--- src/rtl/div_unit_if.sv ---
// div_unit request/response handshake bundle.
// The requester drives the master side, the divider implements the slave side.
interface div_unit_if #(
    parameter int XLEN = 32
);
    logic            in_valid;
    logic            in_ready;
    logic [4:0]      operator;
    logic [XLEN-1:0] operand1;
    logic [XLEN-1:0] operand2;
    logic            out_valid;
    logic            out_ready;
    logic [XLEN-1:0] result;
    logic            result_is_zero;

    modport master (
        output in_valid,
        output operator,
        output operand1,
        output operand2,
        output out_ready,
        input  in_ready,
        input  out_valid,
        input  result,
        input  result_is_zero
    );

    modport slave (
        input  in_valid,
        input  operator,
        input  operand1,
        input  operand2,
        input  out_ready,
        output in_ready,
        output out_valid,
        output result,
        output result_is_zero
    );
endinterface

--- src/rtl/div_unit.sv ---
// div_unit: iterative radix-2 restoring divider for DIV/DIVU/REM/REMU.
// Optional DIV_EARLY_OUT_EN: skip iteration when |dividend| < |divisor|.
module div_unit #(
    parameter int XLEN = 32
) (
    input  logic       clk,
    input  logic       rstn,
    input  logic       flush,
    div_unit_if.slave  bus
);
    localparam logic [4:0] ALU_OPERATOR_DIV  = 5'd12;
    localparam logic [4:0] ALU_OPERATOR_DIVU = 5'd13;
    localparam logic [4:0] ALU_OPERATOR_REM  = 5'd14;
    localparam logic [4:0] ALU_OPERATOR_REMU = 5'd15;

    localparam logic ALU_RESULT_IS_ZERO     = 1'b1;
    localparam logic ALU_RESULT_IS_NOT_ZERO = 1'b0;

    localparam int CW = $clog2(XLEN + 1);

    localparam logic [XLEN-1:0] MIN_NEG = {1'b1, {(XLEN-1){1'b0}}};

    typedef enum logic [1:0] {
        IDLE,
        CALC,
        FIX,
        DONE
    } state_e;

    state_e state_q, state_d;

    logic [4:0]      op_q, op_d;
    logic [XLEN:0]   rem_q, rem_d;
    logic [XLEN-1:0] quo_q, quo_d;
    logic [XLEN-1:0] dvs_q, dvs_d;
    logic [XLEN-1:0] res_q, res_d;
    logic [CW-1:0]   cnt_q, cnt_d;
    logic            zero_q, zero_d;
    logic            q_neg_q, q_neg_d;
    logic            r_neg_q, r_neg_d;

    logic            legal;
    logic            is_signed;
    logic            is_div;
    logic            sign1;
    logic            sign2;
    logic [XLEN-1:0] mag1;
    logic [XLEN-1:0] mag2;
    logic            div_zero;
    logic            ovf;
    logic            spec_hit;
    logic [XLEN-1:0] spec_res;
    logic            early;

    logic [XLEN:0]   shifted;
    logic [XLEN+1:0] trial;
    logic            op_is_div;
    logic            fix_neg;
    logic [XLEN-1:0] fix_sel;
    logic [XLEN-1:0] fix_val;
    logic            rem_msb_unused;

    // Operator decode of the incoming request.
    always_comb begin
        legal     = 1'b1;
        is_signed = 1'b0;
        is_div    = 1'b0;
        unique case (bus.operator)
            ALU_OPERATOR_DIV: begin
                is_signed = 1'b1;
                is_div    = 1'b1;
            end
            ALU_OPERATOR_DIVU: is_div = 1'b1;
            ALU_OPERATOR_REM:  is_signed = 1'b1;
            ALU_OPERATOR_REMU: is_div = 1'b0;
            default:           legal = 1'b0;
        endcase
    end

    assign sign1    = is_signed & bus.operand1[XLEN-1];
    assign sign2    = is_signed & bus.operand2[XLEN-1];
    assign mag1     = sign1 ? ('0 - bus.operand1) : bus.operand1;
    assign mag2     = sign2 ? ('0 - bus.operand2) : bus.operand2;
    assign div_zero = (bus.operand2 == '0);
    assign ovf      = (bus.operand1 == MIN_NEG) && (bus.operand2 == '1);

`ifdef DIV_EARLY_OUT_EN
    assign early = (mag1 < mag2);
`else
    assign early = 1'b0;
`endif

    // Results that bypass iteration: illegal op, divide by zero, overflow.
    always_comb begin
        spec_hit = 1'b1;
        spec_res = '0;
        if (!legal) begin
            spec_res = '0;
        end else if (div_zero) begin
            spec_res = is_div ? '1 : bus.operand1;
        end else if (is_signed && ovf) begin
            spec_res = is_div ? MIN_NEG : '0;
        end else begin
            spec_hit = 1'b0;
        end
    end

    assign shifted        = {rem_q[XLEN-1:0], quo_q[XLEN-1]};
    assign trial          = {1'b0, shifted} - {2'b00, dvs_q};
    assign rem_msb_unused = rem_q[XLEN];

    assign op_is_div = (op_q == ALU_OPERATOR_DIV) ||
                       (op_q == ALU_OPERATOR_DIVU);
    assign fix_neg   = op_is_div ? q_neg_q : r_neg_q;
    assign fix_sel   = op_is_div ? quo_q : rem_q[XLEN-1:0];
    assign fix_val   = fix_neg ? ('0 - fix_sel) : fix_sel;

    // State register.
    always_ff @(posedge clk or negedge rstn) begin
        if (!rstn) begin
            state_q <= IDLE;
        end else begin
            state_q <= state_d;
        end
    end

    // Next-state logic; flush wins over everything.
    always_comb begin
        state_d = state_q;
        if (flush) begin
            state_d = IDLE;
        end else begin
            unique case (state_q)
                IDLE: begin
                    if (bus.in_valid) begin
                        if (spec_hit) begin
                            state_d = DONE;
                        end else if (early) begin
                            state_d = FIX;
                        end else begin
                            state_d = CALC;
                        end
                    end
                end
                CALC: begin
                    if (cnt_q == CW'(1)) begin
                        state_d = FIX;
                    end
                end
                FIX:  state_d = DONE;
                DONE: begin
                    if (bus.out_ready) begin
                        state_d = IDLE;
                    end
                end
            endcase
        end
    end

    // Handshake outputs decoded from the state.
    always_comb begin
        bus.in_ready       = (state_q == IDLE);
        bus.out_valid      = (state_q == DONE);
        bus.result         = res_q;
        bus.result_is_zero = zero_q;
    end

    // Datapath next-state: load at accept, one quotient bit per CALC cycle.
    always_comb begin
        op_d    = op_q;
        rem_d   = rem_q;
        quo_d   = quo_q;
        dvs_d   = dvs_q;
        cnt_d   = cnt_q;
        q_neg_d = q_neg_q;
        r_neg_d = r_neg_q;
        res_d   = res_q;
        zero_d  = zero_q;
        if (!flush) begin
            unique case (state_q)
                IDLE: begin
                    if (bus.in_valid) begin
                        op_d    = bus.operator;
                        dvs_d   = mag2;
                        q_neg_d = sign1 ^ sign2;
                        r_neg_d = sign1;
                        rem_d   = '0;
                        quo_d   = mag1;
                        cnt_d   = CW'(XLEN);
                        if (spec_hit) begin
                            res_d  = spec_res;
                            zero_d = (spec_res == '0) ?
                                     ALU_RESULT_IS_ZERO :
                                     ALU_RESULT_IS_NOT_ZERO;
                        end else if (early) begin
                            rem_d = {1'b0, mag1};
                            quo_d = '0;
                        end
                    end
                end
                CALC: begin
                    if (!trial[XLEN+1]) begin
                        rem_d = trial[XLEN:0];
                        quo_d = {quo_q[XLEN-2:0], 1'b1};
                    end else begin
                        rem_d = shifted;
                        quo_d = {quo_q[XLEN-2:0], 1'b0};
                    end
                    cnt_d = cnt_q - CW'(1);
                end
                FIX: begin
                    res_d  = fix_val;
                    zero_d = (fix_val == '0) ?
                             ALU_RESULT_IS_ZERO :
                             ALU_RESULT_IS_NOT_ZERO;
                end
                DONE: begin
                    res_d = res_q;
                end
            endcase
        end
    end

    // Datapath registers.
    always_ff @(posedge clk or negedge rstn) begin
        if (!rstn) begin
            op_q    <= '0;
            rem_q   <= '0;
            quo_q   <= '0;
            dvs_q   <= '0;
            cnt_q   <= '0;
            q_neg_q <= 1'b0;
            r_neg_q <= 1'b0;
            res_q   <= '0;
            zero_q  <= ALU_RESULT_IS_ZERO;
        end else begin
            op_q    <= op_d;
            rem_q   <= rem_d;
            quo_q   <= quo_d;
            dvs_q   <= dvs_d;
            cnt_q   <= cnt_d;
            q_neg_q <= q_neg_d;
            r_neg_q <= r_neg_d;
            res_q   <= res_d;
            zero_q  <= zero_d;
        end
    end
endmodule

--- src/flat_wrapper.sv ---
// flat-port wrapper written by rule: the top's interface ports become plain ports
module div_unit_flat 
#(
    parameter int XLEN = 32
)
  (clk, rstn, flush, bus_in_valid, bus_operator, bus_operand1, bus_operand2, bus_out_ready, bus_in_ready, bus_out_valid, bus_result, bus_result_is_zero);
  div_unit_if #(.XLEN(XLEN)) bus_i ();
  input  logic clk;
  input  logic rstn;
  input  logic flush;
  input wire logic [$bits(bus_i.in_valid)-1:0] bus_in_valid;
  input wire logic [$bits(bus_i.operator)-1:0] bus_operator;
  input wire logic [$bits(bus_i.operand1)-1:0] bus_operand1;
  input wire logic [$bits(bus_i.operand2)-1:0] bus_operand2;
  input wire logic [$bits(bus_i.out_ready)-1:0] bus_out_ready;
  output wire logic [$bits(bus_i.in_ready)-1:0] bus_in_ready;
  output wire logic [$bits(bus_i.out_valid)-1:0] bus_out_valid;
  output wire logic [$bits(bus_i.result)-1:0] bus_result;
  output wire logic [$bits(bus_i.result_is_zero)-1:0] bus_result_is_zero;
  assign bus_i.in_valid = bus_in_valid;
  assign bus_i.operator = bus_operator;
  assign bus_i.operand1 = bus_operand1;
  assign bus_i.operand2 = bus_operand2;
  assign bus_i.out_ready = bus_out_ready;
  assign bus_in_ready = bus_i.in_ready;
  assign bus_out_valid = bus_i.out_valid;
  assign bus_result = bus_i.result;
  assign bus_result_is_zero = bus_i.result_is_zero;
  div_unit #(.XLEN(XLEN)) u_core (.clk(clk), .rstn(rstn), .flush(flush), .bus(bus_i));
endmodule
--- config.mk ---
export PLATFORM = ihp-sg13g2
export DESIGN_NAME = div_unit_flat
export DESIGN_NICKNAME = d
export VERILOG_FILES = /design/src/rtl/div_unit_if.sv /design/src/rtl/div_unit.sv /design/src/flat_wrapper.sv
export SDC_FILE = /design/constraint.sdc
export NUM_CORES = 1
export LEC_CHECK = 0
export ABC_CLOCK_PERIOD_IN_PS = 2750
export BUFFER_PORTS_ARGS = -buffer_cell sg13g2_buf_2
export CAP_MARGIN = 5
export CORE_ASPECT_RATIO = 1.1
export CORE_MARGIN = 20
export CORE_UTILIZATION = 41
export DETAILED_ROUTE_END_ITERATION = 10
export GPL_ROUTABILITY_DRIVEN = 1
export GPL_TIMING_DRIVEN = 0
export PLACE_DENSITY_LB_ADDON = 0.3
export SYNTH_ARGS = -nofsm -noshare
export SYNTH_HDL_FRONTEND = slang
export SYNTH_SLANG_ARGS = --single-unit
--- constraint.sdc ---
create_clock -name clk -period 2.75 [get_ports clk]
set_input_delay 0.825 -clock clk [delete_from_list [all_inputs] [get_ports clk]]
set_output_delay 0.825 -clock clk [all_outputs]
set_load 0.05 [all_outputs]
==> impl_metrics.yaml, run 1 <==
floorplan:
  die_area_sq_um: 67100
  rows: 60
  taps: 0
  start_util_pct: 41.6
  io_pins: 109
  die_h_um: 270
  core_area_sq_um: 47200
  die_w_um: 249
timing:
  hold_viol: 0
  setup-violations-final: 15
  fin_tns_setup_ps: -233
  rsz0062_at_grt: "true"
  fin_crit_ps: 2790
  drv_fanout: 1
  finalMaxSlewViolations: 0
  finClkSkew_ps: 10.6
  holdWs_ps: 302
  max_freq_mhz: 358
  tightest_slew_ps: 375
  finalWorstSetupSlack_ps: -43.2
  relSlewSlack_pct: 85.1
  min_period_over_period_pct: 102
clock_tree:
  cts_tree: "built"
  cts_made_buffers: 49
  hold_buffers: 0
  clkSinkCount: 143
  cts.path.max_buffers: 3
  cts_root_buf: "buf_8"
  htreeDepth: 5
  clk_pin_slew_ps: 30
  insertion_delay_ps: 380
worst_hold_path:
  worst_hold_path_type: "reg2reg"
grt:
  grt_usage_pct: 9.69
  first_global_vias: 10858
  grt_max_degree: 17
  grt_pass1_wl_um: 74500
  overflow: 0
  antenna_found_initial: 0
route:
  via_count: 10915
  vias_per_cell: 6.26
  ant_nets: 0
  wl_um: 49500
  first_pass_iters: 5
  drt_iter0_markers: 615
  drt-wirelength-per-cell_um: 28.4
  drc_errors: 0
synthesis:
  synth.yosys.warnings: 1
  ys_seq_elements: 143
  netlist_area_sq_um: 19700
  avgSynthCellArea_sq_um: 13.5
  synth_top_flop_cell: "dfrbpq_1"
  synth_fp_nets: 1530
  syn_inst: 1456
  synth.distinct_cells: 35
  synth-seq-area-share_pct: 35.6
placement:
  dpl.hpwl_um: 40000
  placed_area_sq_um: 21300
  io_buffers: 102
  post-place-ws_ps: -873
  gp_congestion: 0.537
  placed_cells: 1647
run:
  cap_violations: 0
power:
  leakagePower_uw: 1.62
  ir_worst_vdd_mv: 26.2
  p_int_uw: 7320
  pwr-share-seq_pct: 37.8
  p_switching_uw: 3710
  p_clk_share_pct: 22.9
  comb_power_share_pct: 39.3
  switching_share_pct: 33.6
  p_per_area_nw_per_um2: 470
finish:
  fin_cells: 1743
  syn2layout_area_growth_pct: 19.5
  final_common_cell: "o21ai_1"
  multi_input_area_sq_um: 11300
  antennaDiodeCount: 0
  fin_nets: 1804
  fill_cells: 2826
  ff_latch_area_sq_um: 7010
  final_cell_mix: "188 x o21ai_1, 185 x buf_1, 164 x nand2_1"
  stdcell_area_sq_um: 23500
  drive_above_1_share_pct: 14.2
worst_setup_path:
  cp.arrival_ps: 3050
  crit_required_ps: 3010
  path_class: "in2reg"
  crit_fanout: 6
  startpoint_type: "input pin"
  end_kind: "flop"
run_status:
  outcome: "complete, but fails checks"
  violations: "max-fanout violations, negative setup slack"
[cells by family after synthesis]
group	share of synthesized area [%]
simple gates	26.4
compound gates	17.1
buf+inv	7.31
xor+xnor	10.9
flops	35.6
mux	2.67
[synth_stat cells (18+ instances only)]
master | instances | area, sq um
o21ai_1 | 188 | 1710
nand2_1 | 165 | 1200
nor2_1 | 153 | 1110
dfrbpq_1 | 143 | 7010
a21oi_1 | 113 | 1030
xnor2_1 | 106 | 1540
buf_1 | 87 | 631
nor3_1 | 73 | 662
inv_1 | 64 | 348
nor2b_1 | 55 | 499
xor2_1 | 42 | 610
nand2b_1 | 36 | 327
mux2_1 | 29 | 526
and2_1 | 22 | 200
buf_2 | 20 | 181
nand3_1 | 19 | 172
nor4_1 | 18 | 196
[worst max-delay path, cell delays in order]
cell and delay, ps:
buf_8 60, nor4_2 180, and4_2 240, nand4_1 130, buf_2 110, or4_1 170, or4_1 220, nor3_2 160
a22oi_1 180, nand2b_2 80, buf_2 90, a21oi_2 50, nor3_2 110, buf_8 130, buf_16 80, buf_1 70
mux2_1 150
[routing by layer]
| metal | part of all wire [%] | global-route usage (%) | wire length [um] |
|---|---|---|---|
| Metal2 | 49 | 23.4 | 24200 |
| Metal3 | 46 | 15.8 | 22800 |
| Metal5 | 0.048 | 0 | 24 |
| Metal4 | 4.9 | 0.410 | 2440 |
[layout make-up]
cell class                 instances  area share [%]
multi-input combinational       1130            48.2
sequential                       143            29.8
timing repair buffer             226            8.94
clock buffer                      49            6.40
buffer                           116            4.86
inverter                          64            1.48
clock inverter                    15           0.347
[final timing paths]
kind	from	to	slack (ps)	cells past startpoint
max in group asynchronous	rstn	u_core.op_q[1]	1170	5
worst min register to register	u_core.quo_q[4]	u_core.quo_q[4]	300	2
worst min-delay path	u_core.quo_q[4]	u_core.quo_q[4]	300	2
min in group asynchronous	rstn	u_core.dvs_q[31]	990	3
worst max register to register	u_core.op_q[1]	u_core.bus.result[24]	160	18
worst max-delay path	bus_operand1[2]	u_core.bus.result[31]	-40	17
[what timing repair did]
action	CTS	global route
setup buffers	25	13
resized for setup	28	35
setup endpoints to repair	41	42
pin swaps	16	16
[per-stage QoR]
stage	utilization [%]	power (uW)
after floorplan	-	7220
after global placement	43.7	8170
after global routing	49.8	11600
after CTS	49.1	10900
after detailed placement	45.1	8350
final	49.8	11000
[flip-flops by register name, indices dropped and copies added, names as in the netlist]
name,flops
u_core.bus.result_is_zero,1
u_core.state_q,2
u_core.quo_q,32
u_core.op_q,4
u_core.dvs_q,32
u_core.bus.result,32
u_core.q_neg_q,1
u_core.cnt_q,6
u_core.r_neg_q,1
u_core.rem_q,32
[power groups by stage]
stage,logic (uW),clock network (uW),registers [uW]
CTS,4220,2530,4170
global route,4760,2640,4240
finish,4340,2530,4180
detailed placement,4160,0,4190
global placement,3980,0,4190
floorplan,2910,0,4320
Note: power is estimated with default switching activity, not from simulation.
==> run 2, diff against run 1 <==
--- a/config.mk
+++ b/config.mk
@@ -6,12 +6,12 @@
 export NUM_CORES = 1
 export LEC_CHECK = 0
 export ABC_CLOCK_PERIOD_IN_PS = 2750
-export BUFFER_PORTS_ARGS = -buffer_cell sg13g2_buf_2
 export CAP_MARGIN = 5
 export CORE_ASPECT_RATIO = 1.1
 export CORE_MARGIN = 20
 export CORE_UTILIZATION = 41
 export DETAILED_ROUTE_END_ITERATION = 10
+export DONT_BUFFER_PORTS = 1
 export GPL_ROUTABILITY_DRIVEN = 1
 export GPL_TIMING_DRIVEN = 0
 export PLACE_DENSITY_LB_ADDON = 0.3
==> run 2 against run 1 <==
Largest power group is now sequential cells; clock skew rose by 3.0 ps; sequential cell count did not move; design area shrank 3.6%; highest routed layer unchanged; die area unchanged; the flow finishes with violations (max-fanout violations).
==> impl_metrics.yaml, run 2 (synthesis gave the netlist of run 1 again) <==
grt:
  grt_max_degree: 144
  grt_usage_pct: 9.40
  overflow: 0
  grt_pass1_wl_um: 72200
  first_global_vias: 10370
  antenna_found_initial: 0
placement:
  gp_congestion: 0.529
  dpl.hpwl_um: 37900
  io_buffers: 0
  placed_cells: 1519
timing:
  relSlewSlack_pct: 80.3
  max_freq_mhz: 364
  setup-violations-final: 0
  fin_crit_ps: 2740
  tightest_slew_ps: 494
  holdWs_ps: 298
  min_period_over_period_pct: 99.8
  hold_viol: 0
  finClkSkew_ps: 13.6
  drv_fanout: 1
  rsz0062_at_grt: "true"
  finalMaxSlewViolations: 0
  fin_tns_setup_ps: 0
route:
  drc_errors: 0
  drt-wirelength-per-cell_um: 29.7
  routed-wl-metal4_um: 2770
  wl_um: 48500
  drt_iter0_markers: 520
  first_pass_iters: 5
  wl_metal2_um: 23000
  ant_nets: 0
  vias_per_cell: 6.46
  wl_metal3_um: 22700
  via_count: 10560
clock_tree:
  cts_made_buffers: 49
  hold_buffers: 0
  htreeDepth: 5
  cts_tree: "built"
  clk_pin_slew_ps: 30
  cts.path.max_buffers: 3
  insertion_delay_ps: 380
  cts_root_buf: "buf_8"
  clkSinkCount: 143
power:
  switching_share_pct: 33.7
  p_switching_uw: 3680
  p_clk_share_pct: 23.4
  ir_worst_vdd_mv: 13.8
  p_per_area_nw_per_um2: 482
  comb_power_share_pct: 35.9
  pwr-share-seq_pct: 40.7
  leakagePower_uw: 1.66
  p_int_uw: 7240
worst_setup_path:
  crit_fanout: 8
  startpoint_type: "input pin"
  rr_endpoint: "u_core.bus.result_is_zero"
  worstReg2RegStart: "u_core.op_q[1]"
  ff2ff_setup_slack_ps: 130
  cp.arrival_ps: 3000
  crit_required_ps: 3000
  reg2regPathDepth: 19
  crit_path_start: "bus_operand1[0]"
  endpoint: "u_core.bus.result[28]"
  path_class: "in2reg"
  end_kind: "flop"
finish:
  fin_util_pct: 48.0
  final_common_cell: "o21ai_1"
  fill_cells: 2839
  final_cell_mix: "188 x o21ai_1, 179 x buf_1, 164 x nand2_1"
  drive_above_1_share_pct: 9.79
  fin_nets: 1696
  syn2layout_area_growth_pct: 15.2
  fin_cells: 1635
  antennaDiodeCount: 0
floorplan:
  taps: 0
  die_area_sq_um: 67100
  start_util_pct: 41.6
  rows: 60
  io_pins: 109
  core_area_sq_um: 47200
  die_h_um: 270
  die_w_um: 249
worst_hold_path:
  worst_hold_path_type: "reg2reg"
  hold_path_depth: 2
run_status:
  violations: "max-fanout violations"
  outcome: "complete, but fails checks"
run:
  cap_violations: 0
## run 2: timing repair
item	CTS	global route
setup buffers	28	33
pin swaps	16	29
setup endpoints to repair	42	43
resized for setup	30	53
## run 2: power groups by stage
stage	combinational (uW)	clock, uW	sequential (uW)
global route	4330	2660	4520
finish	3920	2550	4440
CTS	3780	2550	4440
global placement	3550	0	4440
detailed placement	3700	0	4460
floorplan	2910	0	4320
## run 2: area by class of cell
type	count	area, sq um	area share [%]
repair buffers	118	1130	5.00
flip-flops and latches	143	7010	30.9
clock inverters	15	81.6	0.360
inverters	64	350	1.55
multi-input cells	1130	11400	50.3
plain buffers	116	1200	5.28
clock buffers	49	1500	6.64
## run 2: how the worst min path moves through the flow
stage / startpoint / end / slack, ps
6_report: u_core.quo_q[5] / u_core.quo_q[5] / 300
5_1_grt: u_core.r_neg_q / u_core.r_neg_q / 310
4_1_cts: u_core.r_neg_q / u_core.r_neg_q / 300
3_5_place_dp: u_core.r_neg_q / u_core.r_neg_q / 290
3_3_place_gp: u_core.r_neg_q / u_core.r_neg_q / 270
2_1_floorplan: u_core.r_neg_q / u_core.r_neg_q / 260
## run 2: stage by stage
step                setup WS, ps  power (uW)  cell area (sq um)
floorplan                  -75.7        7220              19700
finish                      5.42       10900              22700
detailed placement          -816        8160              20200
CTS                       -0.173       10800              22100
global route               -77.9       11500              22700
global placement            -603        7990              19700
## run 2: worst max-delay path, stage by stage
cell and delay [ps]:
buf_16 60, nor4_2 150, and4_2 220, nand4_1 140, buf_2 120, or4_1 180
or4_1 220, buf_8 90, nor3_2 130, a22oi_1 160, nand2b_2 90, a21oi_2 70
nor3_2 100, buf_8 130, buf_16 80, buf_16 70, mux2_1 150
## run 2: metal layers
metal,track usage (%),vias to the layer above,part of all wire (%)
Metal1,-,5356,-
Metal2,21.9,4863,47
Metal3,15.8,339,47
Metal4,0.631,2,5.7
Metal5,0,-,0.027
==> run 3, diff against run 2 <==
--- a/config.mk
+++ b/config.mk
@@ -10,6 +10,7 @@
 export CORE_ASPECT_RATIO = 1.1
 export CORE_MARGIN = 20
 export CORE_UTILIZATION = 41
+export CTS_BUF_LIST = sg13g2_buf_16
 export DETAILED_ROUTE_END_ITERATION = 10
 export DONT_BUFFER_PORTS = 1
 export GPL_ROUTABILITY_DRIVEN = 1
==> run 3 against run 2 <==
The run ends with max-fanout violations, negative setup slack unresolved; sequential share of layout area down 1.2 points; register-to-register slack got worse by 70 ps; sequential power hardly changed; combinational power up 1%; setup slack lost 54 ps; clock power rose by 39%; clock skew grew 5.1 ps; critical path type unchanged; largest power group unchanged.
==> impl_metrics.yaml, run 3 (synthesis gave the netlist of run 1 again) <==
run_status:
  outcome: "complete, but fails checks"
  violations: "max-fanout violations, negative setup slack"
floorplan:
  die_w_um: 249
  start_util_pct: 41.6
  io_pins: 109
  taps: 0
  die_area_sq_um: 67100
  rows: 60
  core_area_sq_um: 47200
  die_h_um: 270
finish:
  final_common_cell: "o21ai_1"
  fin_nets: 1703
  drive_above_1_share_pct: 10.4
  antennaDiodeCount: 0
  fill_cells: 2762
  fin_cells: 1642
  final_cell_mix: "188 x o21ai_1, 183 x buf_1, 164 x nand2_1"
  syn2layout_area_growth_pct: 19.6
worst_setup_path:
  reg2regPathDepth: 19
  ff2ff_setup_slack_ps: 60
  crit_fanout: 6
  crit_path_start: "bus_operand1[0]"
  path_class: "in2reg"
  startpoint_type: "input pin"
  end_kind: "flop"
  crit_required_ps: 2920
  worstReg2RegStart: "u_core.op_q[1]"
  rr_endpoint: "u_core.bus.result[31]"
  cp.arrival_ps: 2970
placement:
  io_buffers: 0
  dpl.hpwl_um: 37900
  placed_cells: 1519
  gp_congestion: 0.529
  post-place-ws_ps: -816
grt:
  grt.busiest_layer: "Metal2"
  grt_usage_pct: 9.48
  grt.metal2_usage_pct: 22.2
  antenna_found_initial: 0
  grt_max_degree: 144
  first_global_vias: 10366
  metal4_usage_pct: 0.735
  gr-usage-metal3_pct: 15.7
  overflow: 0
  grt_pass1_wl_um: 72800
worst_hold_path:
  worst_hold_path_type: "reg2reg"
  hold_path_depth: 2
  worstHoldEndpoint: "u_core.quo_q[5]"
  min_from: "u_core.quo_q[5]"
run:
  cap_violations: 0
timing:
  fin_crit_ps: 2800
  hold_viol: 0
  setup-violations-final: 25
  min_period_over_period_pct: 102
  drv_fanout: 1
  fin_tns_setup_ps: -638
  tightest_slew_ps: 494
  holdWs_ps: 296
  finalMaxSlewViolations: 0
  relSlewSlack_pct: 80.3
  max_freq_mhz: 357
  finalWorstSetupSlack_ps: -49.0
  rsz0062_at_grt: "true"
  finClkSkew_ps: 18.7
power:
  ir_worst_vdd_mv: 12.3
  power_uw: 12000
  p_per_area_nw_per_um2: 508
  leakagePower_uw: 1.64
route:
  wl_um: 49000
  drc_errors: 0
  vias_per_cell: 6.45
  ant_nets: 0
  drt_iter0_markers: 543
  drt-wirelength-per-cell_um: 29.9
  via_count: 10591
  first_pass_iters: 5
clock_tree:
  cts.path.max_buffers: 3
  clk_pin_slew_ps: 20
  htreeDepth: 5
  clkSinkCount: 143
  cts_tree: "built"
  insertion_delay_ps: 300
  cts_made_buffers: 49
  cts_root_buf: "buf_16"
run 3: critical path, stage by stage:
cell and delay [ps]:
buf_16 60, nor4_2 100, and4_2 220, nand4_1 120, buf_2 110, or4_1 180
or4_1 220, buf_8 90, nor3_2 140, a22oi_1 190, nand2b_2 90, a21oi_2 70
nor3_2 100, buf_8 130, buf_16 80, buf_16 70, buf_1 70, nor2_2 30
a21oi_2 60
run 3: metrics by stage:
step | utilization, % | area [sq um]
3_3_place_gp | 41.7 | 19700
4_1_cts | 48.6 | 22900
3_5_place_dp | 42.7 | 20200
2_1_floorplan | - | 19700
6_report | 49.8 | 23500
5_1_grt | 49.8 | 23500
run 3: cell type report:
| type | instances | area, sq um | area share (%) |
|---|---|---|---|
| multi-input combinational | 1130 | 11400 | 48.5 |
| sequential | 143 | 7010 | 29.8 |
| clock buffer | 49 | 2220 | 9.44 |
| timing repair buffer | 125 | 1280 | 5.44 |
| buffer | 116 | 1170 | 4.98 |
| inverter | 64 | 348 | 1.48 |
| clock inverter | 15 | 81.6 | 0.347 |
run 3: timing repair:
action | CTS | global route
pin swaps | 18 | 25
gates resized for setup | 44 | 42
hold buffers | 0 | 0
setup endpoints to repair | 41 | 46
setup buffers | 30 | 40
run 3: per-layer routing:
| metal | up-vias | wire (um) |
|---|---|---|
| Metal4 | 2 | 2720 |
| Metal5 | - | 1 |
| Metal1 | 5370 | - |
| Metal3 | 309 | 22800 |
| Metal2 | 4910 | 23500 |
run 3: how the worst max path moves through the flow:
stage / slack, ps / to / depth (start not counted)
after floorplan: -80 / u_core.bus.result[15] / 18
after global placement: -600 / u_core.bus.result[11] / 14
after detailed placement: -820 / u_core.bus.result[9] / 16
after CTS: -90 / u_core.state_q[1] / 20
after global routing: -160 / u_core.bus.result[15] / 18
final: -50 / u_core.bus.result[0] / 19
run 3: where the power goes:
group | internal [uW] | switching (uW)
clock | 2590 | 956
sequential | 3820 | 625
combinational | 1710 | 2250
